===== config.mk =====
export PLATFORM = ihp-sg13g2
export DESIGN_NAME = spike_time_encoder
export DESIGN_NICKNAME = d
export VERILOG_FILES = /design/src/rtl/spike_time_encoder.sv
export SDC_FILE = /design/constraint.sdc
export NUM_CORES = 1
export LEC_CHECK = 0
export BUFFER_PORTS_ARGS = -buffer_cell sg13g2_buf_2
export CAP_MARGIN = 20
export CORE_MARGIN = 22
export CORE_UTILIZATION = 30
export CTS_CLUSTER_DIAMETER = 40
export DETAILED_ROUTE_END_ITERATION = 12
export PLACE_DENSITY_LB_ADDON = 0.3
export SYNTH_ARGS = -nofsm -noshare
export SYNTH_HDL_FRONTEND = slang
export SYNTH_SLANG_ARGS = --single-unit

===== constraint.sdc =====
create_clock -name clk -period 1.6 [get_ports clk]
set_clock_uncertainty 0.1 [all_clocks]
set_input_delay 0.24 -clock clk [delete_from_list [all_inputs] [get_ports clk]]
set_output_delay 0.24 -clock clk [all_outputs]
set_load 0.02 [all_outputs]

===== src/rtl/spike_time_encoder.sv =====
// -----------------------------------------------------------------------------
// spike_time_encoder
//
// Temporal-code spike generator. It accepts one vector of per-line spike times
// over a valid/ready handshake. Each accepted vector is replayed as
// rising-edge-coded pulses during one gamma cycle of GAMMA_CYCLE_WIDTH slots.
// The block also produces the active-high per-gamma reset that the downstream
// WTA stage expects.
//
// Vectors are double-buffered: one vector plays from the active register while
// the next one waits in the pending register. This lets back-to-back gamma
// cycles run with no idle slot between them.
//
// Ports:
//   clk            single clock
//   rst            synchronous, active-low reset (0 = reset)
//   in_valid       a spike-time vector is offered
//   in_ready       the pending buffer is free, so a vector can be taken
//   in_times       line i spike time at bits [i*TIME_WIDTH +: TIME_WIDTH];
//                  the value GAMMA_CYCLE_WIDTH-1 is the null code (no spike)
//   output_spikes  registered spike lines
//   gamma_slot     current slot index, 0 when idle
//   gamma_rst      active-high reset for the downstream WTA
//   busy           a gamma cycle is in progress
// -----------------------------------------------------------------------------
module spike_time_encoder #(
    parameter int NUM_INPUTS        = 8,
    parameter int GAMMA_CYCLE_WIDTH = 16,
    parameter int PULSE_WIDTH       = 8,
    localparam int TIME_WIDTH       = $clog2(GAMMA_CYCLE_WIDTH)
) (
    input  logic                             clk,
    input  logic                             rst,
    input  logic                             in_valid,
    output logic                             in_ready,
    input  logic [NUM_INPUTS*TIME_WIDTH-1:0] in_times,
    output logic [NUM_INPUTS-1:0]            output_spikes,
    output logic [TIME_WIDTH-1:0]            gamma_slot,
    output logic                             gamma_rst,
    output logic                             busy
);

    // The pulse-end compare is done wide enough that t + PULSE_WIDTH - 1 can
    // never wrap. Because of this, a late pulse is clipped instead of leaking
    // into slot 0 of the next gamma cycle.
    localparam int CMP_WIDTH = TIME_WIDTH + $clog2(PULSE_WIDTH) + 1;

    localparam logic [TIME_WIDTH-1:0] LAST_SLOT  = TIME_WIDTH'(GAMMA_CYCLE_WIDTH - 1);
    localparam logic [CMP_WIDTH-1:0]  TRUNC_SLOT = CMP_WIDTH'(GAMMA_CYCLE_WIDTH - 2);
    localparam logic [CMP_WIDTH-1:0]  PULSE_SPAN = CMP_WIDTH'(PULSE_WIDTH - 1);

    typedef enum logic {
        IDLE = 1'b0,
        RUN  = 1'b1
    } state_t;

    state_t                           state;
    state_t                           state_next;
    logic [TIME_WIDTH-1:0]            slot;
    logic [TIME_WIDTH-1:0]            slot_next;
    logic [NUM_INPUTS*TIME_WIDTH-1:0] active_times;
    logic [NUM_INPUTS*TIME_WIDTH-1:0] active_next;
    logic [NUM_INPUTS*TIME_WIDTH-1:0] pending_times;
    logic                             pending_full;
    logic                             take_pending;
    logic [NUM_INPUTS-1:0]            spikes_next;
    logic                             gamma_rst_next;
    logic [CMP_WIDTH-1:0]             t_wide;
    logic [CMP_WIDTH-1:0]             end_wide;
    logic [CMP_WIDTH-1:0]             s_wide;

    assign in_ready   = !pending_full;
    assign busy       = (state == RUN);
    assign gamma_slot = slot;

    // Next-state logic for the gamma sequencer. A waiting vector is promoted
    // into the active register either when the block is idle, or on the last
    // slot of a running cycle. In the second case the new cycle starts with no
    // gap.
    always_comb begin
        state_next   = state;
        slot_next    = slot;
        active_next  = active_times;
        take_pending = 1'b0;
        case (state)
            IDLE: begin
                slot_next = '0;
                if (pending_full) begin
                    state_next   = RUN;
                    active_next  = pending_times;
                    take_pending = 1'b1;
                end
            end
            RUN: begin
                if (slot == LAST_SLOT) begin
                    slot_next = '0;
                    if (pending_full) begin
                        active_next  = pending_times;
                        take_pending = 1'b1;
                    end else begin
                        state_next = IDLE;
                    end
                end else begin
                    slot_next = slot + 1'b1;
                end
            end
            default: begin
                state_next = IDLE;
                slot_next  = '0;
            end
        endcase
    end

    // Spike and gamma-reset values are computed from the *next* slot and the
    // *next* active vector. The registered outputs then line up exactly with
    // the registered gamma_slot. Pulses are clipped at the second-to-last
    // slot, so every line is low while gamma_rst is high. A null time
    // (GAMMA_CYCLE_WIDTH-1) lies past the clip point and never fires.
    always_comb begin
        spikes_next = '0;
        t_wide      = '0;
        end_wide    = '0;
        s_wide      = CMP_WIDTH'(slot_next);
        for (int i = 0; i < NUM_INPUTS; i++) begin
            t_wide   = CMP_WIDTH'(active_next[i*TIME_WIDTH +: TIME_WIDTH]);
            end_wide = t_wide + PULSE_SPAN;
            if (end_wide > TRUNC_SLOT) begin
                end_wide = TRUNC_SLOT;
            end
            if ((state_next == RUN) && (s_wide >= t_wide) && (s_wide <= end_wide)) begin
                spikes_next[i] = 1'b1;
            end
        end
        gamma_rst_next = (state_next == IDLE) || (slot_next == LAST_SLOT);
    end

    // State, buffers and registered outputs. Reset discards both buffered
    // vectors and forces the idle output pattern on the following cycle, so no
    // partial pulse survives the reset. A transfer is only possible while the
    // pending slot is empty, so a transfer never coincides with a promotion of
    // the pending vector.
    always_ff @(posedge clk) begin
        if (!rst) begin
            state         <= IDLE;
            slot          <= '0;
            active_times  <= '0;
            pending_times <= '0;
            pending_full  <= 1'b0;
            output_spikes <= '0;
            gamma_rst     <= 1'b1;
        end else begin
            state         <= state_next;
            slot          <= slot_next;
            active_times  <= active_next;
            output_spikes <= spikes_next;
            gamma_rst     <= gamma_rst_next;
            if (take_pending) begin
                pending_full <= 1'b0;
            end else if (in_valid && in_ready) begin
                pending_times <= in_times;
                pending_full  <= 1'b1;
            end
        end
    end

endmodule


==> results of run 1 <==
[what timing repair did]
action | in CTS | in global routing
setup endpoints to repair | 0 | 7
hold buffers | 11 | 6
gates resized for setup | 0 | 11
setup buffers | 0 | 6
hold endpoints to repair | 11 | 6
[registers in the layout, summed over array words and instances, names as in the netlist]
register	flops
active_times	32
pending_times	32
output_spikes	8
gamma_slot	4
busy	1
gamma_rst	1
pending_full	1
[metal layers]
metal	vias up	share of wire, %
Metal1	1796	-
Metal4	0	2.3
Metal5	-	0
Metal3	39	43
Metal2	1400	54
[worst max path at each step]
stage	endpoint	cells past startpoint	slack [ns]	startpoint
after floorplan	output_spikes[4]	10	0.06	gamma_slot[0]
after global routing	output_spikes[4]	8	0.001	gamma_slot[3]
final	output_spikes[6]	8	0.12	gamma_slot[1]
after detailed placement	output_spikes[6]	8	0.03	gamma_slot[0]
after global placement	output_spikes[0]	7	0.09	busy
after CTS	output_spikes[6]	8	0.04	gamma_slot[0]
[critical path: stages, from the launching register on]
cell,delay (ns)
dfrbpq_1,0.23
nand4_1,0.15
a21o_2,0.21
buf_8,0.11
buf_8,0.09
mux2_1,0.14
o21ai_1,0.12
a21oi_2,0.08
mux2_1,0.13
[power breakdown]
group | internal [mW] | switching, mW
Combinational | 0.190 | 0.201
Sequential | 2.78 | 0.0311
Clock | 1.50 | 0.633
[area by class of cell]
cell class	instances	area, µm²
Fill cell	1485	13900
Sequential cell	79	3870
Multi-Input combinational cell	312	3040
Timing Repair Buffer	121	1170
Clock buffer	17	749
Tie cell	79	573
Inverter	6	32.7
Clock inverter	1	5.44
[stage by stage]
| step | area, µm² | utilization (%) | hold slack, ns | setup slack, ns | cells |
|---|---|---|---|---|---|
| 5_1_grt | 9440 | 40.4 | 0.00284 | 0.00105 | 615 |
| 4_1_cts | 9260 | 39.6 | 0.000272 | 0.0433 | 603 |
| 3_5_place_dp | 8320 | 35.6 | 0.195 | 0.0335 | 574 |
| 3_3_place_gp | 8320 | 35.6 | 0.192 | 0.0892 | 574 |
| 2_1_floorplan | 7750 | - | 0.177 | 0.0608 | 503 |
| 6_report | 9440 | 40.4 | 0.0134 | 0.116 | 615 |
[placed cells by master (no fill, tap or decap), drive strengths merged, types with 2 or more instances in the layout]
master / count
nand2b: 35
o21ai: 13
tiehi: 79
dfrbpq: 79
nand3: 5
and2: 19
a21oi: 63
dlygate4sd3: 17
nor2: 36
xor2: 2
mux2: 26
nor3: 2
buf: 121
a22oi: 8
inv: 7
nor2b: 3
nand2: 72
xnor2: 6
or2: 8
a21o: 3
a221oi: 9
[cells by family after synthesis]
logic type                Yosys count  synth area share [%]
and+or+nand+nor                   182                  20.3
AOI/OAI and AO/OA                  96                  13.2
DFF                                79                  53.9
buffers and inverters              33                  4.27
muxes                              26                  6.57
xor gates and xnor gates            8                  1.62
other                               1                 0.101
==> flow_summary.html, run 1 <==
<table>
<tr><th>Metric</th><th>Value</th></tr>
<tr><th colspan="2">Global routing</th></tr>
<tr><td>Global-route usage over all layers</td><td>5.11%</td></tr>
<tr><td>Vias in the first global route</td><td>3502</td></tr>
<tr><td>Pin count of the biggest net entering global routing</td><td>17</td></tr>
<tr><td>GRT Metal3 Usage</td><td>8.04%</td></tr>
<tr><td>Overall overflow remaining after global route</td><td>0</td></tr>
<tr><td>Metal4 track utilization from global routing</td><td>0%</td></tr>
<tr><td>Initial antenna violation count</td><td>0</td></tr>
<tr><td>First-pass GRT wire length</td><td>22600 µm</td></tr>
<tr><td>Layer carrying the most global-route usage</td><td>Metal2</td></tr>
<tr><td>Routing usage on Metal2</td><td>12.9%</td></tr>
<tr><th colspan="2">Worst setup path</th></tr>
<tr><td>R2r startpoint</td><td>gamma_slot[1]</td></tr>
<tr><td>Startpoint type of the worst setup path</td><td>register</td></tr>
<tr><td>Kind of critical path</td><td>reg -&gt; reg</td></tr>
<tr><td>Logic depth of the worst register-to-register path</td><td>8</td></tr>
<tr><td>Arrival time reported for the critical path endpoint</td><td>1.56 ns</td></tr>
<tr><td>Kind of capture point of the worst setup path</td><td>register</td></tr>
<tr><td>Terminus of the critical flop-to-flop path</td><td>output_spikes[6]</td></tr>
<tr><td>FF-to-FF setup slack</td><td>0.12 ns</td></tr>
<tr><td>Highest fanout seen on the critical path</td><td>8</td></tr>
<tr><td>CP required</td><td>1.68 ns</td></tr>
<tr><th colspan="2">Pwr</th></tr>
<tr><td>Leakage</td><td>917 nW</td></tr>
<tr><td>Worst VDD drop</td><td>approximately 0.016 V</td></tr>
<tr><td>PwrDens</td><td>565 mW/mm²</td></tr>
<tr><td>Overall Power</td><td>between 5 and 6 mW</td></tr>
<tr><th colspan="2">STA</th></tr>
<tr><td>Final number of setup-violating endpoints</td><td>0</td></tr>
<tr><td>Unrepaired setup endpoints after global routing</td><td>yes</td></tr>
<tr><td>Total count of hold-check failures in the final report</td><td>0</td></tr>
<tr><td>Pin slew with the least headroom to its limit</td><td>roughly 0.23 ns</td></tr>
<tr><td>Pins Over Slew Limit</td><td>0</td></tr>
<tr><td>Worst slew margin relative to its limit</td><td>90.8%</td></tr>
<tr><td>Setup Total Neg Slack</td><td>0 ns</td></tr>
<tr><td>Final critical delay including setup and external delays</td><td>approximately 1.5 ns</td></tr>
<tr><td>Pins over their fanout limit</td><td>1</td></tr>
<tr><td>F_max</td><td>674 MHz</td></tr>
<tr><td>Final worst-path cycle share</td><td>92.7%</td></tr>
<tr><th colspan="2">Min path</th></tr>
<tr><td>Hold path cells</td><td>3</td></tr>
<tr><td>Worst min-delay path endpoint</td><td>pending_times[10]</td></tr>
<tr><td>Launch point of the worst hold path</td><td>in_times[10]</td></tr>
<tr><td>Classification of the worst-slack hold path</td><td>in -&gt; reg</td></tr>
<tr><th colspan="2">Drt</th></tr>
<tr><td>Count of nets left with antenna violations after detail routing</td><td>0</td></tr>
<tr><td>DRC violation count after routing</td><td>0</td></tr>
<tr><td>Total length of routed wires</td><td>14100 µm</td></tr>
<tr><td>Metal2 Wirelength</td><td>around 7600 µm</td></tr>
<tr><td>DR pass1 iterations</td><td>4</td></tr>
<tr><td>Detailed-routed wire length on Metal4</td><td>327 µm</td></tr>
<tr><td>Total vias in the final route</td><td>between 3000 and 4000</td></tr>
<tr><td>Metal3 routed WL</td><td>between 6000 and 7000 µm</td></tr>
<tr><td>Routed wirelength normalized by instance count</td><td>22.9 µm</td></tr>
<tr><td>Initial DRC count</td><td>131</td></tr>
<tr><td>Vias/cell</td><td>5.26</td></tr>
<tr><th colspan="2">CTS</th></tr>
<tr><td>Root buffer cell</td><td>buf_8</td></tr>
<tr><td>Clock slew at the register clock pins of the worst setup and hold paths</td><td>0.03 ns</td></tr>
<tr><td>CTS sink count</td><td>79</td></tr>
<tr><td>CTS max path bufs</td><td>2</td></tr>
<tr><td>Number of buffers inserted during clock tree synthesis</td><td>17</td></tr>
<tr><td>H-Tree Depth</td><td>4</td></tr>
<tr><td>Clock tree from TritonCTS</td><td>built</td></tr>
<tr><td>Worst-skew pair later-pin latency</td><td>0.30 ns</td></tr>
<tr><th colspan="2">Floorplan</th></tr>
<tr><td>Initial core utilization</td><td>30.7%</td></tr>
<tr><td>Total number of placement rows</td><td>40</td></tr>
<tr><td>Number of well taps</td><td>0</td></tr>
<tr><td>I/O Pins</td><td>50</td></tr>
<tr><td>Core ar.</td><td>0.0234 mm²</td></tr>
<tr><td>Die Y-Extent</td><td>between 150 and 200 µm</td></tr>
<tr><td>Chip Width</td><td>just under 200 µm</td></tr>
<tr><td>Die area</td><td>0.0395 mm²</td></tr>
<tr><th colspan="2">Place</th></tr>
<tr><td>Final weighted congestion of routability-driven global placement</td><td>just under 0.5</td></tr>
<tr><td>Buffers on Ports</td><td>49</td></tr>
<tr><td>Dpl hpwl</td><td>11000 µm</td></tr>
<tr><th colspan="2">Yosys</th></tr>
<tr><td>Main synth FF type</td><td>dfrbpq_1</td></tr>
<tr><td>Warning count from the yosys run</td><td>1</td></tr>
<tr><td>Top cell types by occurrence after synthesis</td><td>dfrbpq_1 (79), nand2_1 (72), a21oi_1 (62)</td></tr>
<tr><td>Sequential cell area fraction in the yosys report</td><td>between 50% and 60%</td></tr>
<tr><td>Most instantiated library cell after synthesis</td><td>dfrbpq_1</td></tr>
<tr><td>Area share of the leading cell type in the synthesized netlist</td><td>53.9%</td></tr>
<tr><td>Cell type contributing the most total cell area after synthesis</td><td>dfrbpq_1</td></tr>
<tr><td>Cell area after synthesis</td><td>0.00718 mm²</td></tr>
<tr><td>Synth top area cells</td><td>dfrbpq_1 (54%), a21oi_1 (7.8%), nand2_1 (7.3%)</td></tr>
<tr><td>Avg Inst Size Synth</td><td>16.9 µm²</td></tr>
<tr><td>Synth Instances</td><td>425</td></tr>
<tr><td>Count of different cell masters after synthesis</td><td>27</td></tr>
<tr><td>Register bit count reported by yosys</td><td>79</td></tr>
<tr><th colspan="2">Layout</th></tr>
<tr><td>Antenna diodes</td><td>0</td></tr>
<tr><td>Number of nets at the end of the flow</td><td>651</td></tr>
<tr><td>Fraction of layout instances using a drive strength above 1</td><td>13.5%</td></tr>
<tr><td>Synthesis-to-finish area growth</td><td>31.4%</td></tr>
<tr><th colspan="2">Run</th></tr>
<tr><td>Max-cap violation count</td><td>0</td></tr>
<tr><th colspan="2">Status</th></tr>
<tr><td>Failing checks</td><td>max-fanout violations</td></tr>
<tr><td>Outcome</td><td>finished, violations left</td></tr>
</table>
(Power assumes the default switching activity.)
==> run 2: changes to the inputs <==
--- a/config.mk
+++ b/config.mk
@@ -9,9 +9,11 @@
 export CAP_MARGIN = 20
 export CORE_MARGIN = 22
 export CORE_UTILIZATION = 30
+export CTS_BUF_LIST = sg13g2_buf_8
 export CTS_CLUSTER_DIAMETER = 40
 export DETAILED_ROUTE_END_ITERATION = 12
 export PLACE_DENSITY_LB_ADDON = 0.3
+export SETUP_SLACK_MARGIN = 0.1
 export SYNTH_ARGS = -nofsm -noshare
 export SYNTH_HDL_FRONTEND = slang
 export SYNTH_SLANG_ARGS = --single-unit
==> constraint.sdc (replaced) <==
create_clock -name clk -period 1.6 [get_ports clk]
set_clock_uncertainty 0.1 [all_clocks]
set_input_delay 0.24 -clock clk [delete_from_list [all_inputs] [get_ports clk]]
set_output_delay 0.24 -clock clk [all_outputs]
set_load 0.005 [all_outputs]
==> run 2 against run 1 <==
  * The run still ends with max-fanout violations unresolved
  * Critical path type unchanged
  * Worst hold slack gained 0.066 ns
  * Clock-buffer cell count unchanged
  * First-iteration DRC count down 11%
  * Sequential cell count stayed put
  * Combinational power is 4% lower
==> flow_summary.html, run 2 (synthesized netlist as in run 1, its figures left out) <==
<table>
<tr><th>Metric</th><th>Value</th></tr>
<tr><th colspan="2">Worst setup path</th></tr>
<tr><td>CP max stage delay</td><td>0.22 ns</td></tr>
<tr><td>Kind of critical path</td><td>reg -&gt; reg</td></tr>
<tr><td>Highest fanout seen on the critical path</td><td>7</td></tr>
<tr><td>Arrival time reported for the critical path endpoint</td><td>approximately 1.5 ns</td></tr>
<tr><td>Cell with the largest stage delay on the worst path</td><td>a21o_2</td></tr>
<tr><td>CP required</td><td>between 1.5 and 2 ns</td></tr>
<tr><td>Startpoint type of the worst setup path</td><td>register</td></tr>
<tr><td>Cells along the critical path</td><td>nand4_1 -&gt; a21o_2 -&gt; buf_4 -&gt; buf_8 -&gt; mux2_1 -&gt; a22oi_1 -&gt; nor3_2 -&gt; nor2_2 -&gt; a22oi_1</td></tr>
<tr><td>Logic depth of the worst register-to-register path</td><td>9</td></tr>
<tr><td>CP Depth</td><td>9</td></tr>
<tr><td>Terminus of the critical flop-to-flop path</td><td>output_spikes[7]</td></tr>
<tr><td>Kind of capture point of the worst setup path</td><td>register</td></tr>
<tr><td>FF-to-FF setup slack</td><td>0.11 ns</td></tr>
<tr><td>Most frequent cell on the critical path</td><td>a22oi_1</td></tr>
<tr><td>R2r startpoint</td><td>gamma_slot[3]</td></tr>
<tr><td>Bufs and invs on worst path</td><td>2</td></tr>
<tr><td>Dominant delay contributor by cell family on the critical path</td><td>compound AO/OA/AOI/OAI gates</td></tr>
<tr><th colspan="2">Floorplan</th></tr>
<tr><td>Core ar.</td><td>0.0234 mm²</td></tr>
<tr><td>Number of well taps</td><td>0</td></tr>
<tr><td>Chip Width</td><td>199 µm</td></tr>
<tr><td>Total number of placement rows</td><td>40</td></tr>
<tr><td>I/O Pins</td><td>50</td></tr>
<tr><td>Die Y-Extent</td><td>199 µm</td></tr>
<tr><td>Initial core utilization</td><td>30.7%</td></tr>
<tr><td>Die area</td><td>0.0395 mm²</td></tr>
<tr><th colspan="2">Min path</th></tr>
<tr><td>Classification of the worst-slack hold path</td><td>in -&gt; reg</td></tr>
<tr><td>Launch point of the worst hold path</td><td>in_times[15]</td></tr>
<tr><td>Worst min-delay path endpoint</td><td>pending_times[15]</td></tr>
<tr><td>Hold path cells</td><td>3</td></tr>
<tr><th colspan="2">STA</th></tr>
<tr><td>Final setup margin</td><td>0.105 ns</td></tr>
<tr><td>Final number of setup-violating endpoints</td><td>0</td></tr>
<tr><td>Total count of hold-check failures in the final report</td><td>0</td></tr>
<tr><td>F_max</td><td>669 MHz</td></tr>
<tr><td>Worst slew margin relative to its limit</td><td>91.5%</td></tr>
<tr><td>Pins Over Slew Limit</td><td>0</td></tr>
<tr><td>Final critical delay including setup and external delays</td><td>1.49 ns</td></tr>
<tr><td>Unrepaired setup endpoints after global routing</td><td>yes</td></tr>
<tr><td>Setup Total Neg Slack</td><td>0 ns</td></tr>
<tr><td>Final worst-path cycle share</td><td>around 93%</td></tr>
<tr><td>Fin Hold WS</td><td>~0.079 ns</td></tr>
<tr><td>Pin slew with the least headroom to its limit</td><td>0.214 ns</td></tr>
<tr><td>Pins over their fanout limit</td><td>1</td></tr>
<tr><th colspan="2">Layout</th></tr>
<tr><td>Area taken by flip-flops and latches</td><td>0.00388 mm²</td></tr>
<tr><td>Antenna diodes</td><td>0</td></tr>
<tr><td>Layout filler cell count</td><td>1518</td></tr>
<tr><td>Fraction of layout instances using a drive strength above 1</td><td>16.3%</td></tr>
<tr><td>Number of nets at the end of the flow</td><td>650</td></tr>
<tr><td>Final Core Density</td><td>38.7%</td></tr>
<tr><td>Total non-filler cell area in the finished layout</td><td>0.00904 mm²</td></tr>
<tr><td>Final cell count without fillers</td><td>614</td></tr>
<tr><td>Synthesis-to-finish area growth</td><td>25.9%</td></tr>
<tr><td>Leading cell type in the layout, fill and taps excluded</td><td>tiehi</td></tr>
<tr><td>Biggest registers after layout</td><td>active_times (32), pending_times (32), output_spikes (8)</td></tr>
<tr><td>Commonest cells after routing, fill and taps aside</td><td>tiehi (79), dfrbpq_1 (76), nand2_1 (68), buf_1 (58), a21oi_1 (56)</td></tr>
<tr><td>Total area of multi-input combinational cells</td><td>roughly 0.003 mm²</td></tr>
<tr><th colspan="2">CTS</th></tr>
<tr><td>H-Tree Depth</td><td>4</td></tr>
<tr><td>Number of buffers inserted during clock tree synthesis</td><td>17</td></tr>
<tr><td>CTS sink count</td><td>79</td></tr>
<tr><td>Hold-fix buffers, CTS</td><td>0</td></tr>
<tr><td>Clock slew at the register clock pins of the worst setup and hold paths</td><td>around 0.030 ns</td></tr>
<tr><td>Root buffer cell</td><td>buf_8</td></tr>
<tr><td>Clock tree from TritonCTS</td><td>built</td></tr>
<tr><td>Worst-skew pair later-pin latency</td><td>0.23 ns</td></tr>
<tr><td>CTS max path bufs</td><td>2</td></tr>
<tr><th colspan="2">Place</th></tr>
<tr><td>Cell Area, Placed</td><td>0.00832 mm²</td></tr>
<tr><td>Final weighted congestion of routability-driven global placement</td><td>0.485</td></tr>
<tr><td>Post-Place Cells</td><td>574</td></tr>
<tr><td>Dpl hpwl</td><td>around 11000 µm</td></tr>
<tr><td>Buffers on Ports</td><td>49</td></tr>
<tr><td>Pre-CTS setup slack</td><td>0.0335 ns</td></tr>
<tr><th colspan="2">Pwr</th></tr>
<tr><td>Clock network power share</td><td>28.6%</td></tr>
<tr><td>Combinational cell fraction of total power</td><td>8.4%</td></tr>
<tr><td>Part of the total power dissipated in sequential elements</td><td>62.9%</td></tr>
<tr><td>Int Pwr</td><td>3.74 mW</td></tr>
<tr><td>PwrDens</td><td>494 mW/mm²</td></tr>
<tr><td>Reported net switching power</td><td>0.727 mW</td></tr>
<tr><td>Worst VDD drop</td><td>0.0116 V</td></tr>
<tr><td>Overall Power</td><td>4.47 mW</td></tr>
<tr><td>Leakage</td><td>927 nW</td></tr>
<tr><td>Share of total power consumed by net switching</td><td>16.3%</td></tr>
<tr><th colspan="2">Drt</th></tr>
<tr><td>Count of nets left with antenna violations after detail routing</td><td>0</td></tr>
<tr><td>Initial DRC count</td><td>around 120</td></tr>
<tr><td>DRC violation count after routing</td><td>0</td></tr>
<tr><td>Vias/cell</td><td>5.31</td></tr>
<tr><td>Total vias in the final route</td><td>3261</td></tr>
<tr><td>Total length of routed wires</td><td>14100 µm</td></tr>
<tr><td>DR pass1 iterations</td><td>7</td></tr>
<tr><td>Routed wirelength normalized by instance count</td><td>about 23 µm</td></tr>
<tr><th colspan="2">Global routing</th></tr>
<tr><td>First-pass GRT wire length</td><td>roughly 22000 µm</td></tr>
<tr><td>Initial antenna violation count</td><td>0</td></tr>
<tr><td>Overall overflow remaining after global route</td><td>0</td></tr>
<tr><td>Vias in the first global route</td><td>3460</td></tr>
<tr><td>Pin count of the biggest net entering global routing</td><td>17</td></tr>
<tr><td>Global-route usage over all layers</td><td>about 5%</td></tr>
<tr><th colspan="2">Status</th></tr>
<tr><td>Outcome</td><td>finished, violations left</td></tr>
<tr><td>Failing checks</td><td>max-fanout violations</td></tr>
<tr><th colspan="2">Run</th></tr>
<tr><td>Max-cap violation count</td><td>0</td></tr>
</table>
## run 2: changes by cell type in the layout (fill, tap and decap cells not counted), sizes merged
cell / before / now
dlygate4sd3: 17 / 0
buf: 121 / 137
## run 2: how the worst max path moves through the flow
stage / startpoint / to / slack [ns]
floorplan: gamma_slot[0] / output_spikes[4] / 0.13
detailed placement: gamma_slot[0] / output_spikes[6] / 0.03
finish: gamma_slot[3] / output_spikes[7] / 0.11
global placement: busy / output_spikes[0] / 0.09
global route: gamma_slot[3] / output_spikes[7] / 0.008
CTS: gamma_slot[3] / output_spikes[6] / 0.10
## run 2: final cells by class
class	count	share of cell area, %
flip-flops and latches	79	42.8
clock inverters	1	0.0602
repair buffers	120	12.0
tie cells	79	6.34
multi-input cells	312	34.0
clock buffers	17	4.43
inverters	6	0.361
## run 2: power groups by stage
stage / Combinational [mW] / Sequential (mW) / Clock, mW
after floorplan: 0.233 / 2.82 / 0
after CTS: 0.351 / 2.81 / 1.31
after global routing: 0.422 / 2.82 / 1.39
after global placement: 0.339 / 2.84 / 0
final: 0.376 / 2.81 / 1.28
after detailed placement: 0.345 / 2.84 / 0
## run 2: routing by layer
layer,global-route usage [%],wire length (µm)
Metal4,0,234
Metal3,7.89,6070
Metal2,12.8,7820
Metal5,0,0
## run 2: worst reg2reg max path: stages (launching register included)
cell and delay [ns]:
dfrbpq_1 0.21, nand4_1 0.13, a21o_2 0.22, buf_4 0.10, buf_8 0.08, mux2_1 0.17, a22oi_1 0.12, nor3_2 0.12
nor2_2 0.05, a22oi_1 0.07
## run 2: timing repair
item	in CTS	in global routing
setup buffers	3	19
setup endpoints to repair	7	12
resized for setup	4	26
pin swaps	3	14
hold endpoints to repair	0	0
